[src/rtl/uart_mux_pkg.sv]
// Shared types and helpers for the UART/TCP output mux.
// Holds the arbiter state encoding, default tag and round-robin pick.
package uart_mux_pkg;

    typedef enum logic [1:0] {
        ARB_IDLE,
        ARB_HDR,
        ARB_DATA
    } arb_state_t;

    localparam logic [7:0] TAG_BASE_DEFAULT = 8'hA0;
    localparam int         MAX_SRC          = 8;

    // First set bit of valid scanning ptr, ptr+1, ... mod n.
    // Scanning downward lets the smallest offset win.
    // Returns ptr when nothing is valid.
    function automatic logic [2:0] rr_pick(
        input logic [7:0] valid,
        input logic [2:0] ptr,
        input int         n
    );
        int idx;
        rr_pick = ptr;
        for (int k = MAX_SRC - 1; k >= 0; k--) begin
            if (k < n) begin
                idx = int'(ptr) + k;
                if (idx >= n) begin
                    idx = idx - n;
                end
                if (valid[idx[2:0]]) begin
                    rr_pick = idx[2:0];
                end
            end
        end
    endfunction

endpackage

[src/rtl/uart_tx_arbiter.sv]
// Packet-granular round-robin arbiter onto one UART byte stream.
// Each packet is prefixed with a tag byte TAG_BASE + source index.
// Ports:
//   clk, rst_n                 clock, async active-low reset
//   s_tdata/s_tvalid/s_tlast   NUM_SRC packed AXI-Stream sources
//   s_tready                   per-source ready, at most one high
//   m_tdata/m_tvalid/m_tlast   tagged stream to UART TX
//   m_tready                   UART TX ready
//   grant_idx                  current/last granted source
//   busy                       high while sending tag or payload
//   pkt_count                  completed packets, wrapping
module uart_tx_arbiter
    import uart_mux_pkg::*;
#(
    parameter int DATA_WIDTH = 8,
    parameter int NUM_SRC    = 3,
    parameter logic [DATA_WIDTH-1:0] TAG_BASE =
        DATA_WIDTH'(TAG_BASE_DEFAULT),
    localparam int GW = (NUM_SRC > 1) ? $clog2(NUM_SRC) : 1
) (
    input  logic                          clk,
    input  logic                          rst_n,
    input  logic [NUM_SRC*DATA_WIDTH-1:0] s_tdata,
    input  logic [NUM_SRC-1:0]            s_tvalid,
    input  logic [NUM_SRC-1:0]            s_tlast,
    output logic [NUM_SRC-1:0]            s_tready,
    output logic [DATA_WIDTH-1:0]         m_tdata,
    output logic                          m_tvalid,
    output logic                          m_tlast,
    input  logic                          m_tready,
    output logic [GW-1:0]                 grant_idx,
    output logic                          busy,
    output logic [15:0]                   pkt_count
);

    arb_state_t    state;
    arb_state_t    state_nxt;
    logic [GW-1:0] rr_ptr;
    logic [GW-1:0] pick;
    logic [GW-1:0] g_next;
    logic          any_req;
    logic          done;

    assign any_req = |s_tvalid;
    assign pick    = GW'(rr_pick(8'(s_tvalid), 3'(rr_ptr), NUM_SRC));

    // Pointer moves to the source after the one just served.
    assign g_next = (int'(grant_idx) == NUM_SRC - 1) ?
                    '0 : grant_idx + 1'b1;

    always_comb begin
        state_nxt = state;
        m_tvalid  = 1'b0;
        m_tdata   = '0;
        m_tlast   = 1'b0;
        s_tready  = '0;
        busy      = 1'b0;
        done      = 1'b0;
        unique case (state)
            ARB_IDLE: begin
                if (any_req) begin
                    state_nxt = ARB_HDR;
                end
            end
            ARB_HDR: begin
                busy     = 1'b1;
                m_tvalid = 1'b1;
                m_tdata  = TAG_BASE + DATA_WIDTH'(grant_idx);
                if (m_tready) begin
                    state_nxt = ARB_DATA;
                end
            end
            ARB_DATA: begin
                busy     = 1'b1;
                m_tdata  = s_tdata[grant_idx*DATA_WIDTH +: DATA_WIDTH];
                m_tvalid = s_tvalid[grant_idx];
                m_tlast  = s_tlast[grant_idx];
                s_tready[grant_idx] = m_tready;
                if (m_tready && s_tvalid[grant_idx]
                    && s_tlast[grant_idx]) begin
                    done      = 1'b1;
                    state_nxt = ARB_IDLE;
                end
            end
            default: begin
                state_nxt = ARB_IDLE;
            end
        endcase
    end

    always_ff @(posedge clk or negedge rst_n) begin
        if (!rst_n) begin
            state     <= ARB_IDLE;
            rr_ptr    <= '0;
            grant_idx <= '0;
            pkt_count <= '0;
        end else begin
            state <= state_nxt;
            if (state == ARB_IDLE && any_req) begin
                grant_idx <= pick;
            end
            if (done) begin
                rr_ptr    <= g_next;
                pkt_count <= pkt_count + 16'd1;
            end
        end
    end

endmodule

[config.mk]
export PLATFORM = ihp-sg13g2
export DESIGN_NAME = uart_tx_arbiter
export DESIGN_NICKNAME = d
export VERILOG_FILES = /design/src/rtl/uart_mux_pkg.sv /design/src/rtl/uart_tx_arbiter.sv
export SDC_FILE = /design/constraint.sdc
export NUM_CORES = 1
export LEC_CHECK = 0
export BUFFER_PORTS_ARGS = -buffer_cell sg13g2_buf_2
export CORE_MARGIN = 24
export CORE_UTILIZATION = 52
export DETAILED_ROUTE_END_ITERATION = 10
export PLACE_DENSITY = 0.86
export SYNTH_ARGS = -nofsm -noshare
export SYNTH_HDL_FRONTEND = slang
export SYNTH_SLANG_ARGS = --single-unit
[constraint.sdc]
create_clock -name clk -period 2.3 [get_ports clk]
set_input_delay 0.69 -clock clk [delete_from_list [all_inputs] [get_ports clk]]
set_output_delay 0.69 -clock clk [all_outputs]
set_load 0.005 [all_outputs]
==> flow_summary_export.csv <==
group,metric,value,unit
finish,layout.area.seq,1080,um2
critical_path,worst_setup_path_start_kind,"flop",
grt,track_usage,6.14,%
floorplanning,starting_density,54.7,%
floorplanning,fp.dieW,115,um
critical_path,timing.critical_path.slowest_stage_cell,"sg13g2_dfrbpq_1",
floorplanning,taps,0,
clock_network,worst_skew_pair.late_latency,0.20,ns
logic_synthesis,seq_area_frac_synth,45.7,%
hold_path,worst_hold_path_type,"flop to flop",
clock_network,clock-sinks,22,
clock_network,count_of_hold_buffers_inserted_by_post_cts_repair,0,
critical_path,timing.critical_path.buf_inv,3,
logic_synthesis,synth_comb_area_leader,"simple AND/OR/NAND/NOR gates",
clock_network,post_cts_setup_driven_buffer_insertion_count,0,
grt,number_of_global_route_vias_before_repair,1289,
floorplanning,floorplan.io_pins,65,
logic_synthesis,syn_inst,139,
clock_network,post_cts.resized_instances,0,
logic_synthesis,postSynthNetCount,172,
timing,tns,0,ns
route,drt_first_pass_iters,4,
run_status,status,"completed",
grt,largest_net_degree_at_the_start_of_global_routing,9,
timing,max_fanout_violation_count,0,
power,power.net_switching,368,uW
power,cell_internal_pwr,860,uW
critical_path,timing.rr.start,"grant_idx[0]$_DFFE_PN0P_",
logic_synthesis,synth_ff_type,"sg13g2_dfrbpq_1",
route,wire_per_inst,27.3,um
timing,max_freq,0.498,GHz
critical_path,crit_path_max_incr_delay,0.32,ns
route,ant_nets,0,
critical_path,setup.worst_path.class,"flop to primary output",
timing,slew-limit-headroom,87.3,%
logic_synthesis,post-synth-top-area-cell,"sg13g2_dfrbpq_1",
power,cellLeakagePower,98.4,nW
route,remaining_drc_errors,0,
logic_synthesis,yosysMostFrequentCell,"sg13g2_dfrbpq_1",
job,maximum_capacitance_violations,0,
clock_network,clk_pin_slew_worst_paths,0.07,ns
floorplanning,floorplan.die.height,115,um
power,ir_drop,3.20,mV
critical_path,critical_path.cell_chain,"buf_1 > buf_1 > mux2_1 > a22oi_1 > o21ai_1 > buf_2",
placed_design,port_buffers,64,
logic_synthesis,post_synth_main_area_contributors,"sg13g2_dfrbpq_1, sg13g2_mux2_1, sg13g2_xnor2_1, sg13g2_a22oi_1, sg13g2_nand2_1",
route,drt-initial-drc-count,137,
floorplanning,core_area,4320,um2
critical_path,critical_path_launch_point,"grant_idx[0]$_DFFE_PN0P_",
logic_synthesis,synthesized_area_fraction_occupied_by_ao_oa_aoi_and_oai_cells,11.7,%
clock_network,htree_levels,2,
grt,globalRouteOverflowTotal,0,
grt,grt_first_pass_wirelength,9120,um
power,combPwrFrac,37.6,%
clock_network,ctsRootBufferMaster,"sg13g2_buf_2",
logic_synthesis,synthesized_area_fraction_occupied_by_xor_and_xnor_cells,9.84,%
logic_synthesis,distinct_cell_type_count_after_synthesis,26,
finish,multi_input_comb_area,1180,um2
finish,post_route_cells_drive_above_1_share,33.6,%
power,finalPower,1.23,mW
timing,tightest_pin_transition,0.319,ns
power,power.share.sequential,52.4,%
clock_network,cts.path.max_buffers,2,
finish,area.growth.synth_to_final,26.8,%
logic_synthesis,synth_top_cells_by_count,"sg13g2_dfrbpq_1, sg13g2_nand2_1, sg13g2_xnor2_1",
finish,insertedDiodeCount,0,
grt,grt_antenna_before_repair,0,
timing,final-max-slew-violation-count,0,
route,routed_via_density,5.74,
logic_synthesis,synth_area_per_cell,17.0,um2
timing,fin_crit_sh,87.3,%
route,via_count,1229,
critical_path,cp-end-kind,"primary output",
timing,grt_setup_unrepaired,"no",
logic_synthesis,yosys_register_bits,22,
timing,min_period,2.01,ns
placed_design,gp_congestion,0.540,
logic_synthesis,synth_top_cell_area_share,45.7,%
critical_path,arrival,1.32,ns
timing,finalHoldViolCount,0,
route,detail_route.wirelength,5840,um
floorplanning,placementRows,17,
logic_synthesis,synth-simple-area-share,20.2,%
finish,layout.nets,247,
power,power_density,410,nW/um2
timing,finalSetupViolCount,0,
placed_design,place_hpwl,5060,um
finish,fillCellCount,223,
floorplanning,die_area,13300,um2
timing,worst_clock_skew_on_the_final_layout,0.00834,ns
logic_synthesis,synthesis.area,2360,um2
hold_path,start_point_of_the_worst_hold_path,"pkt_count[15]$_DFFE_PN0P_",
critical_path,crit_family,"buffers and inverters",
power,clock_power_share,10.1,%
logic_synthesis,yosysWarningCount,1,
critical_path,critical-path-top-cell-by-count,"sg13g2_buf_1",
power,sw_frac_of_total,30.0,%
critical_path,worstPathMaxFanout,8,
clock_network,tritoncts,"built",
logic_synthesis,post_synth_mux_area_share,8.46,%
clock_network,cts_inserted_buffers,5,
critical_path,worstPathRequired,1.61,ns
## power groups by stage
stage,clock [mW],combinational [mW],sequential (mW)
global route,0.143,0.510,0.648
global placement,0,0.440,0.645
CTS,0.128,0.464,0.641
detailed placement,0,0.461,0.652
floorplan,0,0.321,0.632
finish,0.124,0.461,0.643
## registers in the layout (all words and copies together), names as in the netlist
name,cells
rr_ptr,2
state,2
pkt_count,16
grant_idx,2
## worst register-to-register path, stage by stage (launching register included)
cell and delay (ns):
sg13g2_dfrbpq_1 0.32, sg13g2_buf_1 0.21, sg13g2_mux2_1 0.14, sg13g2_a22oi_1 0.08
sg13g2_buf_1 0.14, sg13g2_nor4_2 0.21, sg13g2_buf_1 0.20, sg13g2_nand4_1 0.15
sg13g2_xnor2_1 0.11
## layout make-up
cell class	count	area share, %
multi-input cells	107	39.6
flip-flops and latches	22	36.0
repair buffers	74	21.8
clock buffers	5	1.52
inverters	4	0.727
clock inverters	2	0.364
## logic make-up (layout without fill, tap and decap cells)
kind of cell / count (synthesis) / count (layout)
compound gates: 27 / 27
xor+xnor: 16 / 16
simple gates: 53 / 53
flops: 22 / 22
buf+inv: 10 / 85
mux: 11 / 11
## placed cells by master, fill, tap and decap left out, drive strengths merged, types with 4 or more instances in the layout
| cell | count |
|---|---|
| o21ai | 10 |
| a21oi | 4 |
| xnor2 | 13 |
| nor2 | 10 |
| a22oi | 10 |
| inv | 6 |
| buf | 79 |
| nand2 | 13 |
| nor2b | 5 |
| dfrbpq | 22 |
| nand3 | 10 |
| mux2 | 11 |
## stage by stage
step / hold slack (ns) / utilization (%) / cells / worst slack, ns / area (um2)
2_1_floorplan: 0.268 / - / 139 / 0.540 / 2360
3_3_place_gp: 0.270 / 68.0 / 207 / 0.346 / 2940
3_5_place_dp: 0.272 / 68.0 / 207 / 0.308 / 2940
4_1_cts: 0.288 / 69.3 / 214 / 0.290 / 2990
5_1_grt: 0.301 / 69.3 / 214 / 0.167 / 2990
6_report: 0.283 / 69.3 / 214 / 0.293 / 2990
## metal layers
metal / wire length [um] / track usage (%) / share of wire (%)
Metal4: 76 / 0 / 1.3
Metal3: 2330 / 8.36 / 40
Metal2: 3440 / 17.2 / 59
Metal5: 0 / 0 / 0
## path summary, 6_finish.rpt
check | to | slack (ns) | cells past startpoint
worst max-delay path | m_tdata[5] | 0.29 | 6
worst min-delay path | pkt_count[15]$_DFFE_PN0P_ | 0.28 | 1
worst max register to register | pkt_count[11]$_DFFE_PN0P_ | 0.63 | 8
worst min register to register | pkt_count[15]$_DFFE_PN0P_ | 0.28 | 1
max in group asynchronous | rr_ptr[0]$_DFFE_PN0P_ | 1.15 | 3
min in group asynchronous | pkt_count[7]$_DFFE_PN0P_ | 0.66 | 1
Power figures use the tool's default switching activity.
